$ cat src/rtl/bitgen.sv
// bitgen: builds a W-bit word holding min(K, W) one-bits packed at the MSB end.
// A three-state controller (idle / generate / done) shifts ones into R while
// a down-counter C runs from the saturated K to zero, then holds the result
// with Done high until start is released.
module bitgen #(
   parameter int W  = 8,
   parameter int KW = $clog2(W + 1)
) (
   input  logic          Clock,
   input  logic          Reset,
   input  logic          LK,
   input  logic          s,
   input  logic [KW-1:0] K,
   output logic [W-1:0]  Data,
   output logic          Done
);

   typedef enum logic [1:0] {
      S1 = 2'b00,
      S2 = 2'b01,
      S3 = 2'b10
   } state_t;

   localparam logic [KW-1:0] W_K = KW'(W);

   state_t        y_q, y_d;
   logic [W-1:0]  r_q, r_d;
   logic [KW-1:0] c_q, c_d;

   logic          z;
   logic          lr;
   logic          er;
   logic          ec;
   logic          lc;
   logic [KW-1:0] k_sat;

   assign z     = (c_q == '0);
   assign k_sat = (K > W_K) ? W_K : K;

   // Controller: next state and enables decode from y and z only; LK gates
   // only the count load, never Done.
   always_comb begin
      y_d  = S1;
      lr   = 1'b0;
      er   = 1'b0;
      ec   = 1'b0;
      lc   = 1'b0;
      Done = 1'b0;
      case (y_q)
         S1: begin
            lr  = 1'b1;
            lc  = LK;
            y_d = s ? S2 : S1;
         end
         S2: begin
            er  = ~z;
            ec  = ~z;
            y_d = z ? S3 : S2;
         end
         S3: begin
            Done = 1'b1;
            y_d  = s ? S3 : S1;
         end
         default: begin
            y_d = S1;
         end
      endcase
   end

   // Datapath next values: clear, shift a one in from the top, load or count down.
   always_comb begin
      r_d = r_q;
      c_d = c_q;
      if (lr) begin
         r_d = '0;
      end else if (er) begin
         r_d = {1'b1, r_q[W-1:1]};
      end
      if (lc) begin
         c_d = k_sat;
      end else if (ec) begin
         c_d = c_q - KW'(1);
      end
   end

   // State and datapath registers; reset aborts any run and clears the word.
   always_ff @(posedge Clock) begin
      if (Reset) begin
         y_q <= S1;
         r_q <= '0;
         c_q <= '0;
      end else begin
         y_q <= y_d;
         r_q <= r_d;
         c_q <= c_d;
      end
   end

   assign Data = r_q;

endmodule
$ cat config.mk
export PLATFORM = asap7
export DESIGN_NAME = bitgen
export DESIGN_NICKNAME = d
export VERILOG_FILES = /design/src/rtl/bitgen.sv
export SDC_FILE = /design/constraint.sdc
export NUM_CORES = 1
export LEC_CHECK = 0
export BUFFER_PORTS_ARGS = -buffer_cell BUFx4_ASAP7_75t_R
export CORE_MARGIN = 2
export CORE_UTILIZATION = 30
export CORNER = WC
export DETAILED_ROUTE_END_ITERATION = 7
export SETUP_SLACK_MARGIN = 10.0
export SYNTH_ARGS = -nofsm -noshare
export SYNTH_HDL_FRONTEND = slang
export SYNTH_SLANG_ARGS = --single-unit
$ cat constraint.sdc
# times in ps, capacitances in fF
create_clock -name Clock -period 485 [get_ports Clock]
set_input_delay 24.25 -clock Clock [delete_from_list [all_inputs] [get_ports Clock]]
set_output_delay 24.25 -clock Clock [all_outputs]
set_load 10 [all_outputs]
==> results of run 1 <==
[cell type report]
cell class                      instances  area, sq um
Clock buffer                            4        0.335
Fill cell                             176         20.8
Inverter                               18        0.816
Multi-Input combinational cell         46         4.59
Sequential cell                        14         4.08
Tap cell                               42         1.22
Timing Repair Buffer                   19         1.85
[Yosys cell counts]
cell      number  area (sq um)
OA211x2       10          1.17
DFFHQNx1      14          4.08
BUFx12f        1         0.262
AND2x2         3         0.262
BUFx2          7         0.510
NAND2x1       10         0.875
AND4x1         2         0.204
OR4x1          2         0.204
OAI21x1        1         0.117
AO21x1         3         0.262
AND5x1         2         0.233
AO32x1         1         0.117
OR3x1          5         0.437
INVx1         16         0.700
INVx2          2         0.117
BUFx3          1        0.0875
AND3x1         2         0.175
BUFx6f         3         0.437
OA21x2         3         0.306
AOI21x1        1         0.117
OR5x1          1         0.117
[where the power goes]
group / leakage, nW / total, W / internal, W / switching [W]
Combinational: 135 / 0.0000154 / 0.00000760 / 0.00000766
Clock: 4.71 / 0.0000167 / 0.00000787 / 0.00000887
Sequential: 36.5 / 0.0000313 / 0.0000291 / 0.00000215
Total: 176 / 0.0000635 / 0.0000446 / 0.0000187
[metal layers]
metal  vias up  share of wire  track usage
M3          25           0.44       0.0418
M6           0              0            0
M2         391           0.43       0.0520
M1         316              -            -
M5           0          0.048       0.0105
M7           -              0            0
M4           9          0.075       0.0167
[placed cells by master (no fill, tap or decap), drive strengths merged]
cell     n
AND3     2
OA21     3
NAND2   10
AOI21    1
AND4     2
OR3      5
OA211   10
DFFHQN  14
BUF     23
OR5      1
AND2     3
AND5     2
AO32     1
OAI21    1
OR4      2
AO21     3
INV     18
[cells by family (layout without fill, tap and decap cells)]
family / after synthesis / after routing / synth area share
buffers and inverters: 30 / 41 / 0.196
and+or+nand+nor: 27 / 27 / 0.232
AOI/OAI and AO/OA: 19 / 19 / 0.193
DFF: 14 / 14 / 0.378
[path summary, 6_finish.rpt]
kind         startpoint  endpoint  slack (ps)
max              c_q[0]   Data[1]         108
min               Reset    c_q[3]          20
max reg2reg      c_q[0]   Data[1]         108
min reg2reg     Data[7]   Data[7]         104
[critical path, delay by kind of cell, from the launching register on]
kind / cells / cell delay (ps)
AND/OR/NAND/NOR: 2 / 167
flip-flops: 1 / 113
AO/OA/AOI/OAI: 1 / 72
[flip-flops by register name, summed over array words and instances, names as in the netlist]
register  flops
Data          8
c_q           4
y_q           2
[what timing repair did]
item | CTS | global route
hold endpoints to repair | 2 | 0
endpoints found under the setup margin | 0 | 0
gates resized for setup | 0 | 0
hold buffers | 3 | 0
[per-stage QoR]
step                      utilization  total power, W  cells  area [sq um]  setup WS, ps
after floorplan                     -       0.0000465     90          10.8           132
after global placement          0.367       0.0000474    136          12.3           122
after detailed placement        0.367       0.0000475    136          12.3           117
after CTS                       0.383       0.0000637    143          12.9           110
after global routing            0.383       0.0000656    143          12.9          93.8
final                           0.383       0.0000635    143          12.9           108
==> flow_metrics.py, run 1 <==
metrics = {
    "placement": {
        "portBuffers": 16,
        "gp_congestion": 0.474,
        "place_hpwl_um": 151,
    },
    "yosys": {
        "synth_cell_type_count": 21,
        "synth-seq-cells": 14,
        "syn_area_sq_um": 10.8,
        "postSynthAreaPerCell_sq_um": 0.120,
        "netlist_instances": 90,
        "syn_nets": 98,
        "yosysWarnings": 1,
        "ys_seq_area_frac": 0.378,
    },
    "timing": {
        "post-route-period-util": 0.777,
        "slew_violations": 0,
        "setup_viol": 0,
        "fin_hold_ws_ps": 20.2,
        "max_slew_margin": 0.406,
        "setup_tns_ps": 0,
        "final.min_clock_period_ps": 377,
        "max_freq_mhz": 2650,
        "clock_skew_ps": 5.88,
        "hold_viol": 0,
        "worstMarginPinSlew_ps": 190,
        "grt_setup_unrepaired": "no",
    },
    "setup_path": {
        "worstSetupPathType": "flop to flop",
        "start_kind": "flop",
        "required_ps": 526,
        "arrival_ps": 418,
        "r2r_cells": 3,
        "cp_slowest_cell": "DFFHQNx1",
        "max_stage_delay_ps": 113,
        "crit_chain": "AND4x1 > OR3x1 > OA211x2",
        "end_kind": "flop",
        "worstPathMaxFanout": 15,
    },
    "global_route": {
        "grt_pass1_wl_um": 316,
        "overflow": 0,
        "grt_pass1_vias": 724,
        "grt_use_total": 0.0245,
        "grt_max_degree": 16,
    },
    "clock_tree": {
        "clk_pin_slew_worst_paths_ps": 43,
        "cts_num_sinks": 14,
        "cts.htree.levels": 1,
        "cts.path.max_buffers": 2,
        "postCtsSetupRepairBufs": 0,
        "tritoncts": "done",
        "root_buffer": "BUFx2",
        "tritoncts.num_buffers": 3,
        "clk_latency_ps": 63,
    },
    "die": {
        "start_util": 0.320,
        "die_area_sq_um": 99.9,
        "die_height_um": 10.0,
        "fp-row-count": 21,
        "die_w_um": 10.0,
        "io_pins": 17,
        "core-area_sq_um": 33.7,
    },
    "flow_run": {
        "drv_cap": 0,
    },
    "hold_path": {
        "hold_class": "input pin to flop",
        "holdPathStages": 4,
    },
    "detailed_routing": {
        "drt-wirelength-per-cell_um": 1.31,
        "drt-initial-drc-count": 17,
        "wl_um": 187,
        "vias": 741,
        "dr.pass1.iters": 3,
        "wl_m3_um": 83,
        "routed_via_density": 5.18,
        "route.detailed.drc": 0,
        "postRouteAntennaNets": 0,
        "wl_m2_um": 80,
        "m4WireLength_um": 14,
    },
    "finish": {
        "syn2layout_area_growth_pct": 19.6,
        "drive_gt1_frac": 0.406,
        "fin_nets": 110,
        "antenna_cells": 0,
    },
    "power": {
        "cellPowerDensity_mw_per_mm2": 4920,
        "ir_worst_vdd_mv": 1.13,
        "leakagePower_nw": 176,
    },
    "run_status": {
        "status": "finished clean",
    },
}
Note: power is estimated with default switching activity, not from simulation.
==> run 2: changes to the inputs <==
clock period = 340 ps   (was 485 ps; I/O delays follow)
==> flow_metrics.py, run 2 (synthesized netlist as in run 1, its figures left out) <==
metrics = {
    "power": {
        "ir_worst_vdd_mv": 1.92,
        "cellPowerDensity_mw_per_mm2": 6860,
        "leakagePower_nw": 185,
    },
    "finish": {
        "n_fill_cell": 169,
        "drive_gt1_frac": 0.444,
        "antenna_cells": 0,
        "fin_area_sq_um": 13.5,
        "largest_reg_flops": 8,
        "syn2layout_area_growth_pct": 24.7,
        "fin_nets": 117,
        "layout_common_cells": "INVx1 (16), BUFx4 (16), DFFHQNx1 (14), BUFx2 (12)",
        "post-route-util": 0.400,
    },
    "die": {
        "core-area_sq_um": 33.7,
        "start_util": 0.320,
        "io_pins": 17,
        "fp-row-count": 21,
        "die_height_um": 10.0,
        "die_w_um": 10.0,
        "die_area_sq_um": 99.9,
    },
    "timing": {
        "worstMarginPinSlew_ps": 67.2,
        "post-route-period-util": 0.919,
        "final.min_clock_period_ps": 312,
        "max_slew_margin": 0.790,
        "slew_violations": 0,
        "clock_skew_ps": 4.55,
        "grt_setup_unrepaired": "no",
        "setup_tns_ps": 0,
        "max_freq_mhz": 3200,
        "hold_viol": 0,
        "setup_viol": 0,
    },
    "clock_tree": {
        "root_buffer": "BUFx2",
        "holdBufCountCts": 3,
        "clk_pin_slew_worst_paths_ps": 41,
        "cts_resized": 0,
        "tritoncts": "done",
        "cts_num_sinks": 14,
        "postCtsSetupRepairBufs": 0,
        "tritoncts.num_buffers": 3,
        "clk_latency_ps": 62,
        "cts.htree.levels": 1,
        "cts.path.max_buffers": 2,
    },
    "global_route": {
        "grt_max_degree": 16,
        "grt_use_total": 0.0256,
        "overflow": 0,
        "grt_pass1_wl_um": 331,
        "grt_pass1_vias": 733,
    },
    "detailed_routing": {
        "postRouteAntennaNets": 0,
        "vias": 777,
        "dr.pass1.iters": 3,
        "drt-wirelength-per-cell_um": 1.30,
        "route.detailed.drc": 0,
        "drt-initial-drc-count": 24,
        "routed_via_density": 5.18,
        "wl_um": 195,
    },
    "hold_path": {
        "hold_path_startpoint": "K[0]",
        "min_to": "c_q[0]",
        "hold_class": "input pin to flop",
        "holdPathStages": 4,
    },
    "placement": {
        "portBuffers": 16,
        "gp_congestion": 0.470,
        "place_hpwl_um": 158,
        "dpl-instance-area_sq_um": 12.9,
    },
    "setup_path": {
        "r2r_cells": 4,
        "worstPathMaxFanout": 6,
        "r2r_end": "y_q[1]",
        "end_kind": "flop",
        "worstSetupPathType": "flop to flop",
        "r2r_start": "y_q[0]",
        "required_ps": 384,
        "reg2reg_slack_ps": 28,
        "arrival_ps": 357,
        "start_kind": "flop",
    },
    "flow_run": {
        "drv_cap": 0,
    },
    "run_status": {
        "status": "finished clean",
    },
}
run 2: cell types whose count changed in the layout (fill, tap and decap cells not counted), sizes merged:
cell and change:
BUF +7
run 2: layer usage:
layer | part of all wire | vias to the layer above | track usage | wire (um)
M1 | - | 330 | - | -
M2 | 0.38 | 400 | 0.0517 | 74
M3 | 0.49 | 33 | 0.0486 | 96
M4 | 0.051 | 14 | 0.00815 | 10
M5 | 0.072 | 0 | 0.0172 | 14
M6 | 0 | 0 | 0 | 0
M7 | 0 | - | 0 | 0
run 2: through the flow:
stage	cells	worst slack [ps]	power (W)	hold slack, ps
2_1_floorplan	90	-12.9	0.0000663	8.32
3_3_place_gp	143	32.3	0.0000695	45.9
3_5_place_dp	143	35.0	0.0000696	45.7
4_1_cts	150	28.9	0.0000929	10.5
5_1_grt	150	16.4	0.0000958	10.5
6_report	150	27.7	0.0000923	11.4
run 2: worst max-delay path: stages (launching register included):
cell	delay (ps)
DFFHQNx1	104
INVx1	49
AND5x1	72
AO32x1	40
AND2x2	29
run 2: cell type report:
cell class	count	area [sq um]	area share
Inverter	18	0.816	0.0607
Clock buffer	4	0.335	0.0249
Sequential cell	14	4.08	0.303
Timing Repair Buffer	26	2.41	0.179
Tap cell	42	1.22	0.0910
Multi-Input combinational cell	46	4.59	0.341
run 2: how the worst max path moves through the flow:
stage                start  endpoint  slack, ps  cells after the start
finish              y_q[0]    y_q[1]         28                      4
CTS                 y_q[0]    y_q[1]         29                      4
global placement    y_q[0]    y_q[1]         32                      4
global route        y_q[0]    y_q[1]         16                      4
floorplan           c_q[0]   Data[6]        -13                      7
detailed placement  y_q[0]    y_q[1]         35                      4
run 2: report_power, final:
group | total [W] | internal (W) | switching (W) | leakage [nW]
logic | 0.0000255 | 0.0000122 | 0.0000131 | 144
clock network | 0.0000239 | 0.0000112 | 0.0000127 | 4.71
registers | 0.0000430 | 0.0000416 | 0.00000138 | 36.5
==> run 3: changes to the inputs <==
CORE_MARGIN = default   (was 2)
==> flow_metrics.py, run 3 (synthesized netlist as in run 1, its figures left out) <==
metrics = {
    "global_route": {
        "grt_pass1_wl_um": 303,
        "overflow": 0,
        "grt_use_total": 0.0361,
        "grt_max_degree": 16,
        "grt_pass1_vias": 763,
    },
    "clock_tree": {
        "cts.path.max_buffers": 2,
        "clk_pin_slew_worst_paths_ps": 41,
        "tritoncts": "done",
        "postCtsSetupRepairBufs": 0,
        "cts_resized": 0,
        "root_buffer": "BUFx2",
        "holdBufCountCts": 3,
        "clk_latency_ps": 63,
        "cts.htree.levels": 1,
        "tritoncts.num_buffers": 3,
        "cts_num_sinks": 14,
    },
    "die": {
        "die_area_sq_um": 63.9,
        "fp-row-count": 21,
        "core-area_sq_um": 33.7,
        "start_util": 0.320,
        "io_pins": 17,
        "die_height_um": 8.00,
        "die_w_um": 8.00,
    },
    "timing": {
        "hold_viol": 0,
        "final.min_clock_period_ps": 317,
        "max_slew_margin": 0.792,
        "max_freq_mhz": 3160,
        "grt_setup_unrepaired": "no",
        "setup_viol": 0,
        "worst_slack_ps": 23.2,
        "setup_tns_ps": 0,
        "worstMarginPinSlew_ps": 66.7,
        "slew_violations": 0,
        "post-route-period-util": 0.932,
        "fin_hold_ws_ps": 14.0,
        "clock_skew_ps": 4.33,
    },
    "placement": {
        "dpl-instance-area_sq_um": 12.9,
        "portBuffers": 16,
        "gp_congestion": 0.457,
        "place_inst": 143,
        "place_hpwl_um": 137,
        "pre_cts_ws_ps": 41.2,
    },
    "setup_path": {
        "worstPathMaxFanout": 6,
        "required_ps": 385,
        "max_stage_delay_ps": 96,
        "end_kind": "flop",
        "worstSetupPathType": "flop to flop",
        "cp_slowest_cell": "DFFHQNx1",
        "arrival_ps": 362,
        "cpMostUsedCell": "OR3x1",
        "start_kind": "flop",
        "crit_chain": "INVx1 > OR3x1 > OR3x1 > AOI21x1 > BUFx2",
    },
    "finish": {
        "antenna_cells": 0,
        "largest_reg_flops": 8,
        "layout_common_cells": "INVx1 (16), BUFx4 (16), DFFHQNx1 (14), BUFx2 (12)",
        "seq_area_sq_um": 4.08,
        "multi_input_area_sq_um": 4.59,
        "fin_area_sq_um": 13.5,
        "final_cells": 150,
        "fin_nets": 117,
        "syn2layout_area_growth_pct": 24.7,
        "n_fill_cell": 167,
        "drive_gt1_frac": 0.444,
    },
    "detailed_routing": {
        "dr.pass1.iters": 2,
        "m4WireLength_um": 13,
        "wl_m2_um": 69,
        "vias": 790,
        "wl_m3_um": 81,
        "drt-wirelength-per-cell_um": 1.16,
        "routed_via_density": 5.27,
        "route.detailed.drc": 0,
        "drt-initial-drc-count": 10,
        "wl_um": 174,
        "postRouteAntennaNets": 0,
    },
    "run_status": {
        "status": "finished clean",
    },
    "power": {
        "ir_worst_vdd_mv": 1.53,
        "leakagePower_nw": 186,
        "cellPowerDensity_mw_per_mm2": 6870,
    },
    "flow_run": {
        "drv_cap": 0,
    },
    "hold_path": {
        "hold_class": "input pin to flop",
    },
}
## run 3: cell counts in the layout (fill, tap and decap cells not counted)
Identical to the previous run, type by type.
## run 3: worst paths after layout
| check | startpoint | endpoint | slack [ps] | cells after the start |
|---|---|---|---|---|
| setup / recovery | y_q[0] | c_q[0] | 23 | 5 |
| hold / removal | Reset | c_q[3] | 14 | 4 |
| setup reg to reg | y_q[0] | c_q[0] | 23 | 5 |
| hold reg to reg | Data[7] | Data[7] | 105 | 2 |
## run 3: power breakdown
part | internal, W | switching (W)
combinational | 0.0000123 | 0.0000132
sequential | 0.0000416 | 0.00000125
clock | 0.0000112 | 0.0000128
total | 0.0000651 | 0.0000272
## run 3: per-layer routing
metal,global-route usage,part of all wire
M6,0,0
M5,0.0237,0.057
M7,0,0
M2,0.0743,0.40
M4,0.0101,0.075
M3,0.0697,0.47
## run 3: critical path, delay by kind of cell (launching register included)
kind | cells | cell delay (ps)
AND/OR/NAND/NOR | 2 | 117
flip-flops | 1 | 96
buffers and inverters | 2 | 68
AO/OA/AOI/OAI | 1 | 18
## run 3: final cells by class
class,count,area share
well taps,42,0.0910
flip-flops and latches,14,0.303
multi-input cells,46,0.341
inverters,18,0.0607
repair buffers,26,0.179
clock buffers,4,0.0249
## run 3: per-stage QoR
stage	total power (W)	utilization
after floorplan	0.0000663	-
after global placement	0.0000694	0.383
after detailed placement	0.0000695	0.383
after CTS	0.0000927	0.400
after global routing	0.0000949	0.400
final	0.0000924	0.400
